$ cat config.mk
export PLATFORM = ihp-sg13g2
export DESIGN_NAME = btb_assoc_array
export DESIGN_NICKNAME = d
export VERILOG_FILES = /design/src/rtl/btb_assoc_array_pkg.sv /design/src/rtl/btb_assoc_array_plru.sv /design/src/rtl/btb_assoc_array.sv
export SDC_FILE = /design/constraint.sdc
export NUM_CORES = 2
export LEC_CHECK = 0
export BUFFER_PORTS_ARGS = -buffer_cell sg13g2_buf_2
export CAP_MARGIN = 40
export CORE_ASPECT_RATIO = 1.5
export CORE_MARGIN = 24
export CORE_UTILIZATION = 51
export DETAILED_ROUTE_END_ITERATION = 8
export PLACE_DENSITY = 0.69
export SETUP_SLACK_MARGIN = 0.4
export SYNTH_ARGS = -nofsm -noshare
export SYNTH_HDL_FRONTEND = slang
export SYNTH_SLANG_ARGS = --single-unit
$ cat constraint.sdc
create_clock -name clk -period 30.2 [get_ports clk]
set_input_delay 1.51 -clock clk [delete_from_list [all_inputs] [get_ports clk]]
set_output_delay 1.51 -clock clk [all_outputs]
set_load 0.05 [all_outputs]
$ cat src/rtl/btb_assoc_array_pkg.sv
// Shared definitions for the set-associative BTB: counter constants, flush FSM
// encoding and small helper functions.
package btb_assoc_array_pkg;

   localparam logic [1:0] CTR_WEAK_T  = 2'b10;
   localparam logic [1:0] CTR_WEAK_NT = 2'b01;
   localparam logic [1:0] CTR_MAX     = 2'b11;
   localparam logic [1:0] CTR_MIN     = 2'b00;

   typedef enum logic [0:0] {
      ST_IDLE  = 1'b0,
      ST_FLUSH = 1'b1
   } flush_state_e;

   // Saturating 2-bit direction counter step.
   function automatic logic [1:0] ctr_next(input logic [1:0] ctr, input logic taken);
      logic [1:0] res;
      if (taken) begin
         res = (ctr == CTR_MAX) ? ctr : ctr + 2'd1;
      end else begin
         res = (ctr == CTR_MIN) ? ctr : ctr - 2'd1;
      end
      return res;
   endfunction

   function automatic int plru_bits(input int ways);
      return (ways > 1) ? ways - 1 : 1;
   endfunction

endpackage

$ cat src/rtl/btb_assoc_array_plru.sv
// Per-set tree pseudo-LRU state for 1, 2 or 4 ways. Two touch ports; the update
// port wins when both touch the same set.
module btb_assoc_array_plru
   import btb_assoc_array_pkg::*;
#(
   parameter int NUM_SETS = 8,
   parameter int NUM_WAYS = 2,
   parameter int IDX_W    = $clog2(NUM_SETS),
   parameter int WAY_W    = (NUM_WAYS > 1) ? $clog2(NUM_WAYS) : 1
) (
   input  logic             clk,
   input  logic             rst,
   input  logic             lk_touch,
   input  logic [IDX_W-1:0] lk_set,
   input  logic [WAY_W-1:0] lk_way,
   input  logic             up_touch,
   input  logic [IDX_W-1:0] up_set,
   input  logic [WAY_W-1:0] up_way,
   input  logic [IDX_W-1:0] vic_set,
   output logic [WAY_W-1:0] victim
);

   localparam int PLRU_W = plru_bits(NUM_WAYS);

   // Bit 0 is the root (0: evict left half); bits 1/2 choose within each pair.
   function automatic logic [PLRU_W-1:0] touch(input logic [PLRU_W-1:0] bits,
                                               input logic [WAY_W-1:0]  way);
      logic [2:0] t;
      logic [1:0] w;
      t = 3'(bits);
      w = 2'(way);
      if (NUM_WAYS == 4) begin
         t[0] = ~w[1];
         t[1] = w[1] ? t[1] : ~w[0];
         t[2] = w[1] ? ~w[0] : t[2];
      end else begin
         t[0] = ~w[0];
      end
      return PLRU_W'(t);
   endfunction

   function automatic logic [WAY_W-1:0] pick(input logic [PLRU_W-1:0] bits);
      logic [2:0] t;
      logic [1:0] v;
      t = 3'(bits);
      if (NUM_WAYS == 4) begin
         v = t[0] ? {1'b1, t[2]} : {1'b0, t[1]};
      end else begin
         v = {1'b0, t[0]};
      end
      return WAY_W'(v);
   endfunction

   generate
      if (NUM_WAYS == 1) begin : g_single
         logic unused_s;
         assign unused_s = ^{clk, rst, lk_touch, lk_set, lk_way, up_touch, up_set, up_way, vic_set};
         assign victim   = '0;
      end else begin : g_tree
         logic [PLRU_W-1:0] plru_q [NUM_SETS];
         logic [PLRU_W-1:0] plru_d [NUM_SETS];
         logic              lk_wins_s;

         assign lk_wins_s = lk_touch && !(up_touch && (up_set == lk_set));

         // Apply lookup touch first so a same-set update touch overrides it.
         always_comb begin
            plru_d         = plru_q;
            plru_d[lk_set] = lk_wins_s ? touch(plru_q[lk_set], lk_way) : plru_q[lk_set];
            plru_d[up_set] = up_touch ? touch(plru_q[up_set], up_way) : plru_d[up_set];
         end

         // PLRU state register.
         always_ff @(posedge clk or posedge rst) begin
            if (rst) begin
               for (int s = 0; s < NUM_SETS; s++) begin
                  plru_q[s] <= '0;
               end
            end else begin
               plru_q <= plru_d;
            end
         end

         assign victim = pick(plru_q[vic_set]);
      end
   endgenerate

endmodule

$ cat src/rtl/btb_assoc_array.sv
// Set-associative branch target buffer: combinational lookup with update
// forwarding, counter training / allocation, and a one-set-per-cycle flush engine.
module btb_assoc_array
   import btb_assoc_array_pkg::*;
#(
   parameter int PC_W     = 32,
   parameter int NUM_SETS = 8,
   parameter int NUM_WAYS = 2
) (
   input  logic            clk,
   input  logic            rst,
   input  logic [PC_W-1:0] lk_pc,
   input  logic            lk_en,
   output logic            lk_hit,
   output logic [PC_W-1:0] lk_target,
   output logic            lk_taken,
   input  logic            up_en,
   input  logic [PC_W-1:0] up_pc,
   input  logic [PC_W-1:0] up_target,
   input  logic            up_taken,
   input  logic            flush_req,
   output logic            busy,
   output logic            flush_done
);

   localparam int IDX_W = $clog2(NUM_SETS);
   localparam int TAG_W = PC_W - IDX_W - 2;
   localparam int WAY_W = (NUM_WAYS > 1) ? $clog2(NUM_WAYS) : 1;
   localparam logic [IDX_W-1:0] PTR_LAST = IDX_W'(NUM_SETS - 1);

   logic [NUM_WAYS-1:0] valid_q  [NUM_SETS];
   logic [NUM_WAYS-1:0] valid_d  [NUM_SETS];
   logic [TAG_W-1:0]    tag_q    [NUM_SETS][NUM_WAYS];
   logic [TAG_W-1:0]    tag_d    [NUM_SETS][NUM_WAYS];
   logic [PC_W-1:0]     target_q [NUM_SETS][NUM_WAYS];
   logic [PC_W-1:0]     target_d [NUM_SETS][NUM_WAYS];
   logic [1:0]          ctr_q    [NUM_SETS][NUM_WAYS];
   logic [1:0]          ctr_d    [NUM_SETS][NUM_WAYS];

   flush_state_e        state_q, state_d;
   logic [IDX_W-1:0]    ptr_q, ptr_d;
   logic                flush_clr_s, flush_done_s;

   logic [IDX_W-1:0]    lk_idx_s, up_idx_s;
   logic [TAG_W-1:0]    lk_tag_s, up_tag_s;
   logic                unused_s;

   logic [NUM_WAYS-1:0] up_match_s;
   logic                up_act_s, up_hit_s, inv_found_s;
   logic [WAY_W-1:0]    up_hit_way_s, inv_way_s, victim_s;
   logic                wr_en_s;
   logic [WAY_W-1:0]    wr_way_s;
   logic [PC_W-1:0]     wr_target_s;
   logic [1:0]          wr_ctr_s;

   logic                lk_ok_s;
   logic [NUM_WAYS-1:0] lk_match_s;
   logic                lk_hit_s, lk_taken_s;
   logic [WAY_W-1:0]    lk_way_s;
   logic [PC_W-1:0]     lk_target_s;

   assign lk_idx_s = lk_pc[IDX_W+1:2];
   assign lk_tag_s = lk_pc[PC_W-1:IDX_W+2];
   assign up_idx_s = up_pc[IDX_W+1:2];
   assign up_tag_s = up_pc[PC_W-1:IDX_W+2];
   assign unused_s = ^{lk_pc[1:0], up_pc[1:0]};

   // Flush sequencer: walks ptr over every set, then drops back to idle.
   always_comb begin
      state_d      = state_q;
      ptr_d        = ptr_q;
      flush_clr_s  = 1'b0;
      flush_done_s = 1'b0;
      case (state_q)
         ST_IDLE: begin
            if (flush_req) begin
               state_d = ST_FLUSH;
               ptr_d   = '0;
            end else begin
               state_d = ST_IDLE;
            end
         end
         ST_FLUSH: begin
            flush_clr_s = 1'b1;
            if (ptr_q == PTR_LAST) begin
               state_d      = ST_IDLE;
               ptr_d        = '0;
               flush_done_s = 1'b1;
            end else begin
               ptr_d = ptr_q + IDX_W'(1'b1);
            end
         end
         default: begin
            state_d = ST_IDLE;
            ptr_d   = '0;
         end
      endcase
   end

   // Flush request in the same cycle takes priority over a pending update.
   assign up_act_s = up_en && (state_q == ST_IDLE) && !flush_req;

   // Update-side tag match, lowest invalid way, and the entry to be written.
   always_comb begin
      up_match_s   = '0;
      up_hit_s     = 1'b0;
      up_hit_way_s = '0;
      inv_found_s  = 1'b0;
      inv_way_s    = '0;
      for (int w = NUM_WAYS - 1; w >= 0; w--) begin
         up_match_s[w] = valid_q[up_idx_s][w] && (tag_q[up_idx_s][w] == up_tag_s);
         up_hit_s      = up_hit_s | up_match_s[w];
         up_hit_way_s  = up_match_s[w] ? WAY_W'(w) : up_hit_way_s;
         inv_found_s   = inv_found_s | ~valid_q[up_idx_s][w];
         inv_way_s     = valid_q[up_idx_s][w] ? inv_way_s : WAY_W'(w);
      end
      wr_en_s     = up_act_s && (up_hit_s || up_taken);
      wr_way_s    = up_hit_s ? up_hit_way_s : (inv_found_s ? inv_way_s : victim_s);
      wr_target_s = (up_hit_s && !up_taken) ? target_q[up_idx_s][up_hit_way_s] : up_target;
      wr_ctr_s    = up_hit_s ? ctr_next(ctr_q[up_idx_s][up_hit_way_s], up_taken) : CTR_WEAK_T;
   end

   // Post-edge array contents; lookup reads these so a same-cycle write is visible.
   always_comb begin
      valid_d  = valid_q;
      tag_d    = tag_q;
      target_d = target_q;
      ctr_d    = ctr_q;
      if (wr_en_s) begin
         valid_d[up_idx_s][wr_way_s]  = 1'b1;
         tag_d[up_idx_s][wr_way_s]    = up_tag_s;
         target_d[up_idx_s][wr_way_s] = wr_target_s;
         ctr_d[up_idx_s][wr_way_s]    = wr_ctr_s;
      end else if (flush_clr_s) begin
         valid_d[ptr_q] = '0;
      end else begin
         valid_d[up_idx_s] = valid_q[up_idx_s];
      end
   end

   assign lk_ok_s = !rst && lk_en && (state_q == ST_IDLE);

   // Lookup tag compare; tags are unique per set so OR-reduction selects the hit way.
   always_comb begin
      lk_match_s  = '0;
      lk_hit_s    = 1'b0;
      lk_way_s    = '0;
      lk_target_s = '0;
      lk_taken_s  = 1'b0;
      for (int w = 0; w < NUM_WAYS; w++) begin
         lk_match_s[w] = lk_ok_s && valid_d[lk_idx_s][w] && (tag_d[lk_idx_s][w] == lk_tag_s);
         lk_hit_s      = lk_hit_s | lk_match_s[w];
         lk_way_s      = lk_match_s[w] ? WAY_W'(w) : lk_way_s;
         lk_target_s   = lk_target_s | (lk_match_s[w] ? target_d[lk_idx_s][w] : '0);
         lk_taken_s    = lk_taken_s | (lk_match_s[w] & ctr_d[lk_idx_s][w][1]);
      end
   end

   // Entry arrays and flush FSM state.
   always_ff @(posedge clk or posedge rst) begin
      if (rst) begin
         state_q <= ST_IDLE;
         ptr_q   <= '0;
         for (int s = 0; s < NUM_SETS; s++) begin
            valid_q[s] <= '0;
            for (int w = 0; w < NUM_WAYS; w++) begin
               tag_q[s][w]    <= '0;
               target_q[s][w] <= '0;
               ctr_q[s][w]    <= CTR_WEAK_NT;
            end
         end
      end else begin
         state_q  <= state_d;
         ptr_q    <= ptr_d;
         valid_q  <= valid_d;
         tag_q    <= tag_d;
         target_q <= target_d;
         ctr_q    <= ctr_d;
      end
   end

   btb_assoc_array_plru #(
      .NUM_SETS (NUM_SETS),
      .NUM_WAYS (NUM_WAYS),
      .IDX_W    (IDX_W),
      .WAY_W    (WAY_W)
   ) u_plru (
      .clk      (clk),
      .rst      (rst),
      .lk_touch (lk_hit_s),
      .lk_set   (lk_idx_s),
      .lk_way   (lk_way_s),
      .up_touch (wr_en_s),
      .up_set   (up_idx_s),
      .up_way   (wr_way_s),
      .vic_set  (up_idx_s),
      .victim   (victim_s)
   );

   assign lk_hit     = lk_hit_s;
   assign lk_target  = lk_target_s;
   assign lk_taken   = lk_taken_s;
   assign busy       = (state_q == ST_FLUSH);
   assign flush_done = flush_done_s;

endmodule

$ cat ihp-sg13g2_excerpts/config.mk
# Some lines of ihp-sg13g2/config.mk
# A value set with ?= is a default, which the design's own settings replace.
export DONT_USE_CELLS += \
sg13g2_lgcp_1 \
sg13g2_sighold \
sg13g2_slgcp_1 \
sg13g2_dfrbp_2
export IO_PLACER_V ?= Metal2
export IO_PLACER_H ?= Metal3
export MIN_ROUTING_LAYER    ?= Metal2
export MAX_ROUTING_LAYER    ?= Metal5
$ cat ihp-sg13g2_excerpts/tech.lef
# Some lines of ihp-sg13g2/lef/sg13g2_tech.lef
LAYER Metal2
  TYPE ROUTING ;
  DIRECTION VERTICAL ;
  PITCH 0.48 ;
  WIDTH 0.20 ;
END Metal2
LAYER Metal3
  TYPE ROUTING ;
  DIRECTION HORIZONTAL ;
  PITCH 0.42 ;
  WIDTH 0.20 ;
END Metal3
LAYER Metal4
  TYPE ROUTING ;
  DIRECTION VERTICAL ;
  PITCH 0.48 ;
  WIDTH 0.20 ;
END Metal4
LAYER Metal5
  TYPE ROUTING ;
  DIRECTION HORIZONTAL ;
  PITCH 0.42 ;
  WIDTH 0.20 ;
END Metal5
# Some lines of ihp-sg13g2/lef/sg13g2_stdcell.lef
SITE CoreSite
  CLASS CORE ;
  SIZE 0.48 BY 3.78 ;
END CoreSite
$ cat ihp-sg13g2_excerpts/setRC.tcl
# Some lines of ihp-sg13g2/setRC.tcl
# kohm/um and pF/um, for estimates until the routed wires are extracted.
set_layer_rc -layer Metal2 -resistance 2.53519E-03 -capacitance 1.69121E-04
set_layer_rc -layer Metal3 -resistance 1.54329E-03 -capacitance 1.82832E-04
set_layer_rc -layer Metal4 -resistance 6.31424E-04 -capacitance 1.66454E-04
set_layer_rc -layer Metal5 -resistance 6.84051E-04 -capacitance 8.57431E-05
set_wire_rc -signal -resistance 2.07259E-03 -capacitance 1.73072E-04
set_wire_rc -clock -resistance 2.48603E-03 -capacitance 1.44812E-04
$ cat ihp-sg13g2_excerpts/cells.lib
/* Parts of the Liberty data used for synthesis and timing (excerpt, values as in the source).
   Cells: for some kinds of gate, the type with the most total area after synthesis. Some cells of
   the worst setup path after layout are included. Some of that path's arcs have their delay table,
   in full. Of an arc's conditions, only those that set its delay on the path are kept. Everything
   else is left out. */
/* ihp-sg13g2/lib/sg13g2_stdcell_typ_1p20V_25C.lib */
library (sg13g2_stdcell_typ_1p20V_25C) {
  delay_model : table_lookup;
  capacitive_load_unit (1,pf);
  leakage_power_unit : "1pW";
  time_unit : "1ns";
  voltage_unit : "1V";
  nom_temperature : 25;
  nom_voltage : 1.2;
  operating_conditions (sg13g2_stdcell_typ_1p20V_25C) {
    process : 1;
    temperature : 25;
    voltage : 1.2;
  }
  lu_table_template (TIMING_DELAY_7x7ds1) {
    variable_1 : input_net_transition;
    variable_2 : total_output_net_capacitance;
  }
  cell (sg13g2_dfrbpq_1) {
    area : 48.9888;
    cell_leakage_power : 510.516;
    pin (Q) {
      direction : "output";
      function : "IQ";
    }
    pin (CLK) {
      direction : "input";
      capacitance : 0.00276968;
    }
    pin (D) {
      direction : "input";
      capacitance : 0.00141962;
    }
    pin (RESET_B) {
      direction : "input";
      capacitance : 0.00508666;
    }
    ff (IQ,IQN) {
      clear : "RESET_B'";
      clocked_on : "CLK";
      next_state : "D";
    }
  }
  cell (sg13g2_mux2_1) {
    area : 18.144;
    cell_leakage_power : 246.339;
    pin (X) {
      direction : "output";
      function : "(!S*A0)+(S*A1)";
    }
    pin (A0) {
      direction : "input";
      capacitance : 0.00278055;
    }
    pin (A1) {
      direction : "input";
      capacitance : 0.00288461;
    }
    pin (S) {
      direction : "input";
      capacitance : 0.00505031;
    }
  }
  cell (sg13g2_mux4_1) {
    area : 38.1024;
    pin (X) {
      direction : "output";
      function : "(A0*(!S0*!S1))+(A1*(S0*!S1))+(A2*(!S0*S1))+(A3*(S0*S1))";
      timing () {
        related_pin : "S0";
        timing_sense : negative_unate;
        timing_type : combinational;
        when : "(A2 * !A3 * S1)";
        cell_fall (TIMING_DELAY_7x7ds1) {
          index_1 ("0.0186, 0.0966, 0.174, 0.3294, 0.6408, 1.263, 2.5074");
          index_2 ("0.001, 0.0234, 0.039, 0.0648, 0.108, 0.18, 0.3");
          values ( \
            "0.194835, 0.275779, 0.316005, 0.376246, 0.473544, 0.633285, 0.898353", \
            "0.234428, 0.315231, 0.355565, 0.416041, 0.513167, 0.672991, 0.938279", \
            "0.259685, 0.3404, 0.380296, 0.440952, 0.538142, 0.697789, 0.963171", \
            "0.296848, 0.377372, 0.417106, 0.477745, 0.574825, 0.734406, 0.999884", \
            "0.352369, 0.433161, 0.472763, 0.533236, 0.630368, 0.789764, 1.05485", \
            "0.432988, 0.514317, 0.554269, 0.61458, 0.711835, 0.871289, 1.13639", \
            "0.545097, 0.628162, 0.66899, 0.729649, 0.827378, 0.987331, 1.25271" \
          );
        }
      }
    }
    pin (A0) {
      direction : "input";
      capacitance : 0.0027824;
    }
    pin (A1) {
      direction : "input";
      capacitance : 0.00275974;
    }
    pin (A2) {
      direction : "input";
      capacitance : 0.00278105;
    }
    pin (A3) {
      direction : "input";
      capacitance : 0.00284281;
    }
    pin (S0) {
      direction : "input";
      capacitance : 0.00824878;
    }
    pin (S1) {
      direction : "input";
      capacitance : 0.00501805;
    }
  }
  cell (sg13g2_nand2_1) {
    area : 7.2576;
    cell_leakage_power : 81.2456;
    pin (Y) {
      direction : "output";
      function : "!(A*B)";
    }
    pin (A) {
      direction : "input";
      capacitance : 0.00288593;
    }
    pin (B) {
      direction : "input";
      capacitance : 0.00297812;
    }
  }
  cell (sg13g2_nand4_1) {
    area : 10.8864;
    pin (Y) {
      direction : "output";
      function : "!(A*B*C*D)";
      timing () {
        related_pin : "B";
        timing_sense : negative_unate;
        timing_type : combinational;
        cell_fall (TIMING_DELAY_7x7ds1) {
          index_1 ("0.0186, 0.0966, 0.174, 0.3294, 0.6408, 1.263, 2.5074");
          index_2 ("0.001, 0.0234, 0.039, 0.0648, 0.108, 0.18, 0.3");
          values ( \
            "0.0712232, 0.249198, 0.371532, 0.573904, 0.912287, 1.4768, 2.41725", \
            "0.0971045, 0.281225, 0.404159, 0.607289, 0.945852, 1.51009, 2.45048", \
            "0.115536, 0.311595, 0.435433, 0.638403, 0.97753, 1.54208, 2.48256", \
            "0.142168, 0.366828, 0.495835, 0.701153, 1.0408, 1.60588, 2.54714", \
            "0.179651, 0.458491, 0.602686, 0.821321, 1.16821, 1.73442, 2.67545", \
            "0.235331, 0.597597, 0.774187, 1.02576, 1.4034, 1.98936, 2.93715", \
            "0.322433, 0.80121, 1.02814, 1.34115, 1.78887, 2.44142, 3.4374" \
          );
        }
      }
    }
    pin (A) {
      direction : "input";
      capacitance : 0.00287103;
    }
    pin (B) {
      direction : "input";
      capacitance : 0.00301034;
    }
    pin (C) {
      direction : "input";
      capacitance : 0.00302907;
    }
    pin (D) {
      direction : "input";
      capacitance : 0.00299934;
    }
  }
}
Yosys cells after proc, flatten, opt, wreduce, memory -nomap -nowiden

Cells that the tools add are included.

Register bits: 1,004
Input bits: 102
Output and inout port bits: 36
Logic and storage cells: 232

Add/subtract/negate cells: 3
Order comparisons: 11
Equality and inequality tests: 8
Muxes and demuxes: 99
Bitwise logic cells: 20
Reduce and logical (&&, ||, !) cells: 25

Operator list:

| cell                                       | number |
|---|---|
| 512-bit bitwise mux                        | 1 |
| 512-bit 2-to-1 mux                         | 1 |
| 432-bit bitwise mux                        | 1 |
| 432-bit 2-to-1 mux                         | 1 |
| 64-bit binary-select mux with 3-bit select | 2 |
| 54-bit binary-select mux with 3-bit select | 2 |
| 64-bit 2-to-1 mux                          | 5 |
| 54-bit 2-to-1 mux                          | 5 |
| 32-bit 2-to-1 mux                          | 8 |
| 64-bit demux with 3-bit select             | 1 |
| 54-bit demux with 3-bit select             | 1 |
| 27-bit == test                             | 4 |
| 32-bit bitwise mux                         | 1 |
| 32-bit demux with 1-bit select             | 1 |
| 16-bit 2-to-1 mux                          | 2 |
| 32-bit bitwise OR                          | 1 |
| 2-bit 2-to-1 mux                           | 15 |
| 27-bit demux with 1-bit select             | 1 |
| 27-bit 2-to-1 mux                          | 1 |
| 4-bit binary-select mux with 3-bit select  | 2 |
| 1-bit 2-to-1 mux                           | 23 |
| 4-bit 2-to-1 mux                           | 5 |
| 1-bit logical AND                          | 19 |
| 2-bit demux with 3-bit select              | 3 |
| other kinds (35)                           | 60 |

Depth between registers and ports, before layout

Depth in word-level cells: 32
Mapped depth: 28
Gate-level depth less buffers: 17

By module

From an unflattened synthesis, not the netlist that was laid out.

Cell total of the unflattened synthesis: 6,509
Area, all modules: 109,428.6 µm²

Modules (own cells, without submodules):

| module               | times used | cells an instance | area each (µm²) | seq. area each (µm²) |
|---|---|---|---|---|
| btb_assoc_array      | 1          | 6,355             | 107,514.4       | 48,792.8 |
| btb_assoc_array_plru | 1          | 154               | 1,914.2         | 391.9 |

Least setup slack after synthesis

OpenSTA, ideal clock, no wires.

Path kind: input -> output
Start: input port rst
End: output port lk_target[10]
Arrival: 18.649 ns
Data required time: 28.690 ns
Setup slack: 10.041 ns
Cell stages on the path: 10
Path buffers: 2
Path through: inv_1 > nand3b_1 > or4_1 > or4_1 > or4_1 > nor2_1 > buf_2 > buf_2 > nand2_1 > o21ai_1

Cells in the longest elaborated chain, start to end: 7
Elaborated cells on any way between the ends: 10
Classes of those cells: mux: 2; bitwise: 1; reduce/logical: 7

RTL lines:

| element                              | line                   | RTL |
|---|---|---|
| from (decl)                          | btb_assoc_array.sv:11  | `input logic rst,` |
| 1-bit zero test (no source line) (*) | n/a                    |  |
| 1-bit logical AND (*) (2 in series)  | btb_assoc_array.sv:141 | `assign lk_ok_s = !rst && lk_en && (state_q == ST_IDLE);` |
| 1-bit logical AND (2 in series)      | btb_assoc_array.sv:151 | `lk_match_s[w] = lk_ok_s && valid_d[lk_idx_s][w] && (tag_d[lk_idx_s][w] == lk_tag_s);` |
| 32-bit 2-to-1 mux                    | btb_assoc_array.sv:154 | `lk_target_s = lk_target_s \| (lk_match_s[w] ? target_d[lk_idx_s][w] : '0);` |
| 32-bit bitwise OR (*)                | btb_assoc_array.sv:154 |  |
| to (decl)                            | btb_assoc_array.sv:15  | `output logic [PC_W-1:0] lk_target,` |

Every way passes the cells marked *; elsewhere a longest branch is shown, timed or not.

Worst setup path in the final report

Start: input port up_pc[4]
End: output port lk_target[20]

Cells in the longest elaborated chain, start to end: 25
Elaborated cells on any way between the ends: 85
Classes of those cells: order compare: 6; eq/ne: 4; mux: 54; bitwise: 9; reduce/logical: 12

RTL lines:

| element                                                | line                                           | RTL |
|---|---|---|
| from (decl)                                            | btb_assoc_array.sv:18                          | `input logic [PC_W-1:0] up_pc,` |
| 3-bit inverter with 4-bit output (*)                   | n/a                                            |  |
| 54-bit binary-select mux with 3-bit select             | btb_assoc_array.sv:111                         | `up_match_s[w] = valid_q[up_idx_s][w] && (tag_q[up_idx_s][w] == up_tag_s);` |
| 54-bit 2-to-1 mux (implied by the code) (2 in series)  | btb_assoc_array.sv:111                         |  |
| 27-bit == test                                         | btb_assoc_array.sv:111                         |  |
| 1-bit logical AND                                      | btb_assoc_array.sv:111                         |  |
| 1-bit 2-to-1 mux (2 in series)                         | btb_assoc_array.sv:113                         | `up_hit_way_s = up_match_s[w] ? WAY_W'(w) : up_hit_way_s;` |
| 1-bit 2-to-1 mux                                       | btb_assoc_array.sv:118                         | `wr_way_s = up_hit_s ? up_hit_way_s : (inv_found_s ? inv_way_s : victim_s);` |
| 1-bit inverter with 2-bit output (implied by the code) | btb_assoc_array.sv:131, btb_assoc_array.sv:132 |  |
| [... 6 more ...]                                       | n/a                                            |  |
| 432-bit bitwise mux                                    | btb_assoc_array.sv:131                         | `tag_d[up_idx_s][wr_way_s] = up_tag_s;` |
| 432-bit 2-to-1 mux                                     | btb_assoc_array.sv:129                         | `if (wr_en_s) begin` |
| 54-bit binary-select mux with 3-bit select             | btb_assoc_array.sv:151                         |  |
| 54-bit 2-to-1 mux (implied by the code) (2 in series)  | btb_assoc_array.sv:151                         |  |
| 27-bit == test                                         | btb_assoc_array.sv:151                         |  |
| 1-bit logical AND                                      | btb_assoc_array.sv:151                         |  |
| 32-bit 2-to-1 mux                                      | btb_assoc_array.sv:154                         |  |
| 32-bit bitwise OR (*)                                  | btb_assoc_array.sv:154                         |  |

Every way passes the cells marked *; elsewhere a longest branch is shown, timed or not. The select of a mux whose other input is x is not followed.

Cells and area after synthesis, for the excerpt's cell types

Instances and area:

| cell                          | number | area of all instances (µm²) |
|---|---|---|
| dfrbpq_1                      | 1,004  | 49,184.8 |
| mux2_1                        | 965    | 17,509.0 |
| nand2_1                       | 949    | 6,887.5 |
| mux4_1                        | 64     | 2,438.6 |
| nand4_1                       | 177    | 1,926.9 |
| types not in the excerpt (31) | 2,666  | 27,278.5 |
| all cells                     | 5,825  | 105,225.1 |

Cell delays on the worst setup path of the routed design

Extracted parasitics: loads include the wires, and delays are computed at the effective capacitance, not at the whole load.

Path kind: input -> output
Input arrival: 1.5100 ns

Arc by arc:

| cell              | pins    | edges        | input wire delay (ns) | input slew (ns) | fanout | load (pF) | arc delay (ns) |
|---|---|---|---|---|---|---|---|
| buf_2             | A -> X  | rise -> rise | 0.0001                | 0.0002          | 8      | 0.0754    | 0.1541 |
| buf_1             | A -> X  | rise -> rise | 0.0021                | 0.1599          | 7      | 0.0589    | 0.2655 |
| buf_1             | A -> X  | rise -> rise | 0.0006                | 0.2440          | 7      | 0.0696    | 0.3119 |
| buf_1             | A -> X  | rise -> rise | 0.0009                | 0.2871          | 6      | 0.0394    | 0.2380 |
| buf_1             | A -> X  | rise -> rise | 0.0016                | 0.1667          | 8      | 0.0808    | 0.3256 |
| buf_1             | A -> X  | rise -> rise | 0.0032                | 0.3324          | 8      | 0.0754    | 0.3450 |
| buf_1             | A -> X  | rise -> rise | 0.0049                | 0.3112          | 8      | 0.0758    | 0.3432 |
| buf_1             | A -> X  | rise -> rise | 0.0002                | 0.3121          | 7      | 0.0578    | 0.2940 |
| buf_1             | A -> X  | rise -> rise | 0.0013                | 0.2405          | 5      | 0.0493    | 0.2563 |
| mux4_1            | S0 -> X | rise -> fall | 0.0009                | 0.2061          | 1      | 0.0066    | 0.2877 |
| mux2_1            | A1 -> X | fall -> fall | 0.0001                | 0.0537          | 1      | 0.0050    | 0.1245 |
| inv_1             | A -> Y  | fall -> rise | 0.0000                | 0.0403          | 2      | 0.0338    | 0.1249 |
| [... 10 more ...] | n/a     | n/a          | n/a                   | n/a             | n/a    | n/a       | n/a |
| mux2_1            | S -> X  | rise -> rise | 0.0014                | 0.1979          | 1      | 0.0067    | 0.1601 |
| nand4_1           | A -> Y  | rise -> fall | 0.0001                | 0.0448          | 1      | 0.0100    | 0.1391 |
| nor4_1            | A -> Y  | fall -> rise | 0.0002                | 0.1424          | 1      | 0.0129    | 0.2941 |
| xnor2_1           | B -> Y  | rise -> fall | 0.0002                | 0.2666          | 2      | 0.0192    | 0.2086 |
| nor4_1            | D -> Y  | fall -> rise | 0.0004                | 0.1531          | 1      | 0.0081    | 0.1977 |
| nand4_1           | B -> Y  | rise -> fall | 0.0001                | 0.2045          | 6      | 0.0972    | 0.8992 |
| buf_1             | A -> X  | fall -> fall | 0.0075                | 1.0589          | 6      | 0.0338    | 0.2980 |
| buf_1             | A -> X  | fall -> fall | 0.0011                | 0.1219          | 6      | 0.0571    | 0.2232 |
| buf_1             | A -> X  | fall -> fall | 0.0021                | 0.1812          | 7      | 0.0557    | 0.2364 |
| buf_1             | A -> X  | fall -> fall | 0.0016                | 0.1773          | 8      | 0.0606    | 0.2463 |
| o21ai_1           | A1 -> Y | fall -> rise | 0.0020                | 0.1923          | 1      | 0.0313    | 0.3437 |
| buf_2             | A -> X  | rise -> rise | 0.0016                | 0.3352          | 1      | 0.0538    | 0.2398 |

Arrival: 10.4058 ns
Data required time: 28.6900 ns
Setup slack: 18.2842 ns

==> flow_summary.json <==
{
  "track_usage": 0.149,
  "postCtsHoldBufs": 0,
  "grt_pass1_vias": 50000,
  "row_count": 146,
  "slew_violations": 0,
  "worst_ir_drop_vdd_uv": 1770,
  "postCtsSetupBuffers": 0,
  "viasPerCell": 8.23,
  "cts_resized": 0,
  "fp.dieW_um": 419,
  "io_pins": 138,
  "root_buffer": "buf_16",
  "ys_seq_elements": 1004,
  "cts_buffers": 175,
  "synth_ff_type": "dfrbpq_1",
  "grt_pass1_wl_mm": 428,
  "setup_viol": 0,
  "start_util": 0.515,
  "pre_cts_ws_ns": 18.47,
  "clockBufferDepth": 4,
  "outcome": "complete, but fails checks",
  "grt_max_degree": 17,
  "min_from": "ctr_q[22]$_DFF_PP1_",
  "worstPathRequired_ns": 28.69,
  "holdPathStages": 2,
  "gp_congestion": 0.555,
  "max_freq_mhz": 83.9,
  "nWellTaps": 0,
  "ys_warn_count": 1,
  "r2r-start": "tag_q[289]$_DFF_PP0_",
  "fp.dieArea_sq_um": 253000,
  "min_period_ns": 11.92,
  "fin_crit_sh": 0.395,
  "synth_area_sq_um": 105000,
  "violations": "max-fanout violations",
  "drv_fanout": 1,
  "tightest_slew_ns": 1.06,
  "hold_end": "ctr_q[22]$_DFF_PP1_",
  "wl_per_cell_um": 46.8,
  "drt-total-wl_mm": 302,
  "fill_cells": 10700,
  "synth_area_per_cell_sq_um": 18.1,
  "critPathSlowestCell": "nand4_1",
  "drtIter0Drc": 5287,
  "cp_data_arrival_time_ns": 10.41,
  "min_path_type": "reg -> reg",
  "synth_common_cells": "1004 x dfrbpq_1, 965 x mux2_1, 949 x nand2_1",
  "clock_latency_ns": 0.42,
  "wl_metal2_mm": 141,
  "slew_headroom": 0.578,
  "syn-instance-count": 5825,
  "yosysSeqAreaShare": 0.467,
  "syn-num-nets": 5927,
  "overflow": 0,
  "p_leak_nw": 6340,
  "cts.sinks": 1004,
  "worstReg2RegEnd": "u_plru.g_tree.plru_q[1]$_DFF_PP0_",
  "r2r_cells": 22,
  "grt_setup_unrepaired": "false",
  "critPathCaptureType": "output port",
  "critPathLaunch": "up_pc[4]",
  "fp.dieH_um": 604,
  "tritoncts": "done",
  "worst-setup-path-type": "in -> out",
  "ant_nets": 0,
  "vias": 53100,
  "antenna_found_initial": 2,
  "htreeDepth": 5,
  "r2r_slack_ns": 24.09,
  "wl_metal3_mm": 128,
  "finClkSkew_ns": 0.0210,
  "numPortBuffers": 133,
  "drive_above_1_share": 0.0502,
  "drc": 0,
  "path_common_cell": "buf_1",
  "coreArea_sq_um": 205000,
  "p_per_area_nw_per_um2": 32.8,
  "synth_top_area_frac": 0.467,
  "cp-start-kind": "input pin",
  "yosys.cell_count.top_type": "dfrbpq_1",
  "clkTransAtPathRegs_ns": 0.02,
  "stdcell_count": 6457,
  "hpwl_mm": 229,
  "synth.distinct_cells": 36,
  "timing.setup.tns_ns": 0,
  "critical_path.max_fanout": 8,
  "fin_nets": 6558,
  "hold_viol": 0,
  "worst_path_largest_cell_delay_ns": 0.90,
  "dp.cells": 6279,
  "synthTopCellsByArea": "dfrbpq_1 47%, mux2_1 17%, nand2_1 6.5%, a22oi_1 6.2%, o21ai_1 5.0%",
  "yosysTopAreaCell": "dfrbpq_1",
  "antenna_cells": 0,
  "syn_to_final_growth_pct": 9.11,
  "firstDrtPassIters": 5,
  "drv_cap": 0,
  "fin_ws_ns": 18.28,
  "metal4_length_mm": 32.4
}
[cell type report]
class / instances / area (sq um) / share of cell area
Sequential cell: 1004 / 49200 / 0.428
Multi-Input combinational cell: 4119 / 49000 / 0.427
Timing Repair Buffer: 1134 / 8470 / 0.0738
Clock buffer: 177 / 8030 / 0.0699
Inverter: 22 / 125 / 0.00109
Clock inverter: 1 / 10.9 / 0.0000948
[critical path: cells and delay by family]
family,cells,cell delay [ns]
xor+xnor,1,0.21
buf+inv,21,5.43
mux,3,0.57
simple gates,7,1.91
compound gates,2,0.72
[cell families (layout without fill, tap and decap cells)]
family	after synthesis	count (layout)	share of synthesized area
compound gates	1339	1339	0.129
flops	1004	1004	0.467
mux	1029	1029	0.190
simple gates	1666	1666	0.135
xor+xnor	85	85	0.0117
buf+inv	702	1334	0.0670
[stage by stage]
stage | total power [mW] | area (sq um) | utilization | hold WS, ns
after floorplan | 2.45 | 105000 | - | 0.260
after global placement | 2.47 | 107000 | 0.522 | 0.269
after detailed placement | 2.48 | 107000 | 0.522 | 0.276
after CTS | 3.75 | 115000 | 0.562 | 0.283
after global routing | 3.84 | 115000 | 0.562 | 0.292
final | 3.77 | 115000 | 0.562 | 0.284
[worst max path at each step]
stage,slack (ns),endpoint,cells after the start
floorplan,10.04,lk_target[10],10
global placement,18.49,lk_target[20],34
detailed placement,18.47,lk_target[20],32
CTS,18.45,lk_target[20],32
global route,17.89,lk_target[20],32
finish,18.28,lk_target[20],34
[metal layers]
metal | track usage | share of wire | vias up
Metal1 | - | - | 23300
Metal2 | 0.372 | 0.47 | 26100
Metal3 | 0.224 | 0.42 | 3726
Metal4 | 0.0172 | 0.11 | 93
Metal5 | 0.000746 | 0.0034 | -
[placed cells by master, fill, tap and decap left out, drive strengths merged]
cell,n
xor2,20
a22oi,602
buf,1311
a221oi,44
nor2,51
nand3,91
and3,17
dfrbpq,1004
nand2,949
o21ai,576
or3,22
nand4,177
inv,23
xnor2,65
a21oi,86
nand2b,33
mux2,965
nor3,7
nand3b,14
and2,145
a21o,31
or4,4
and4,45
or2,38
nor2b,24
nor4,49
mux4,64
[state kept, by name, summed over array words and instances (netlist names)]
signal,flops
target_q,512
tag_q,432
ctr_q,32
valid_q,16
u_plru.g_tree.plru_q,8
ptr_q,3
busy,1
[where the power goes]
part           switching (mW)  internal [mW]
Sequential             0.0727           2.05
Combinational           0.211          0.148
Clock                   0.435          0.854
(Power assumes the default switching activity.)
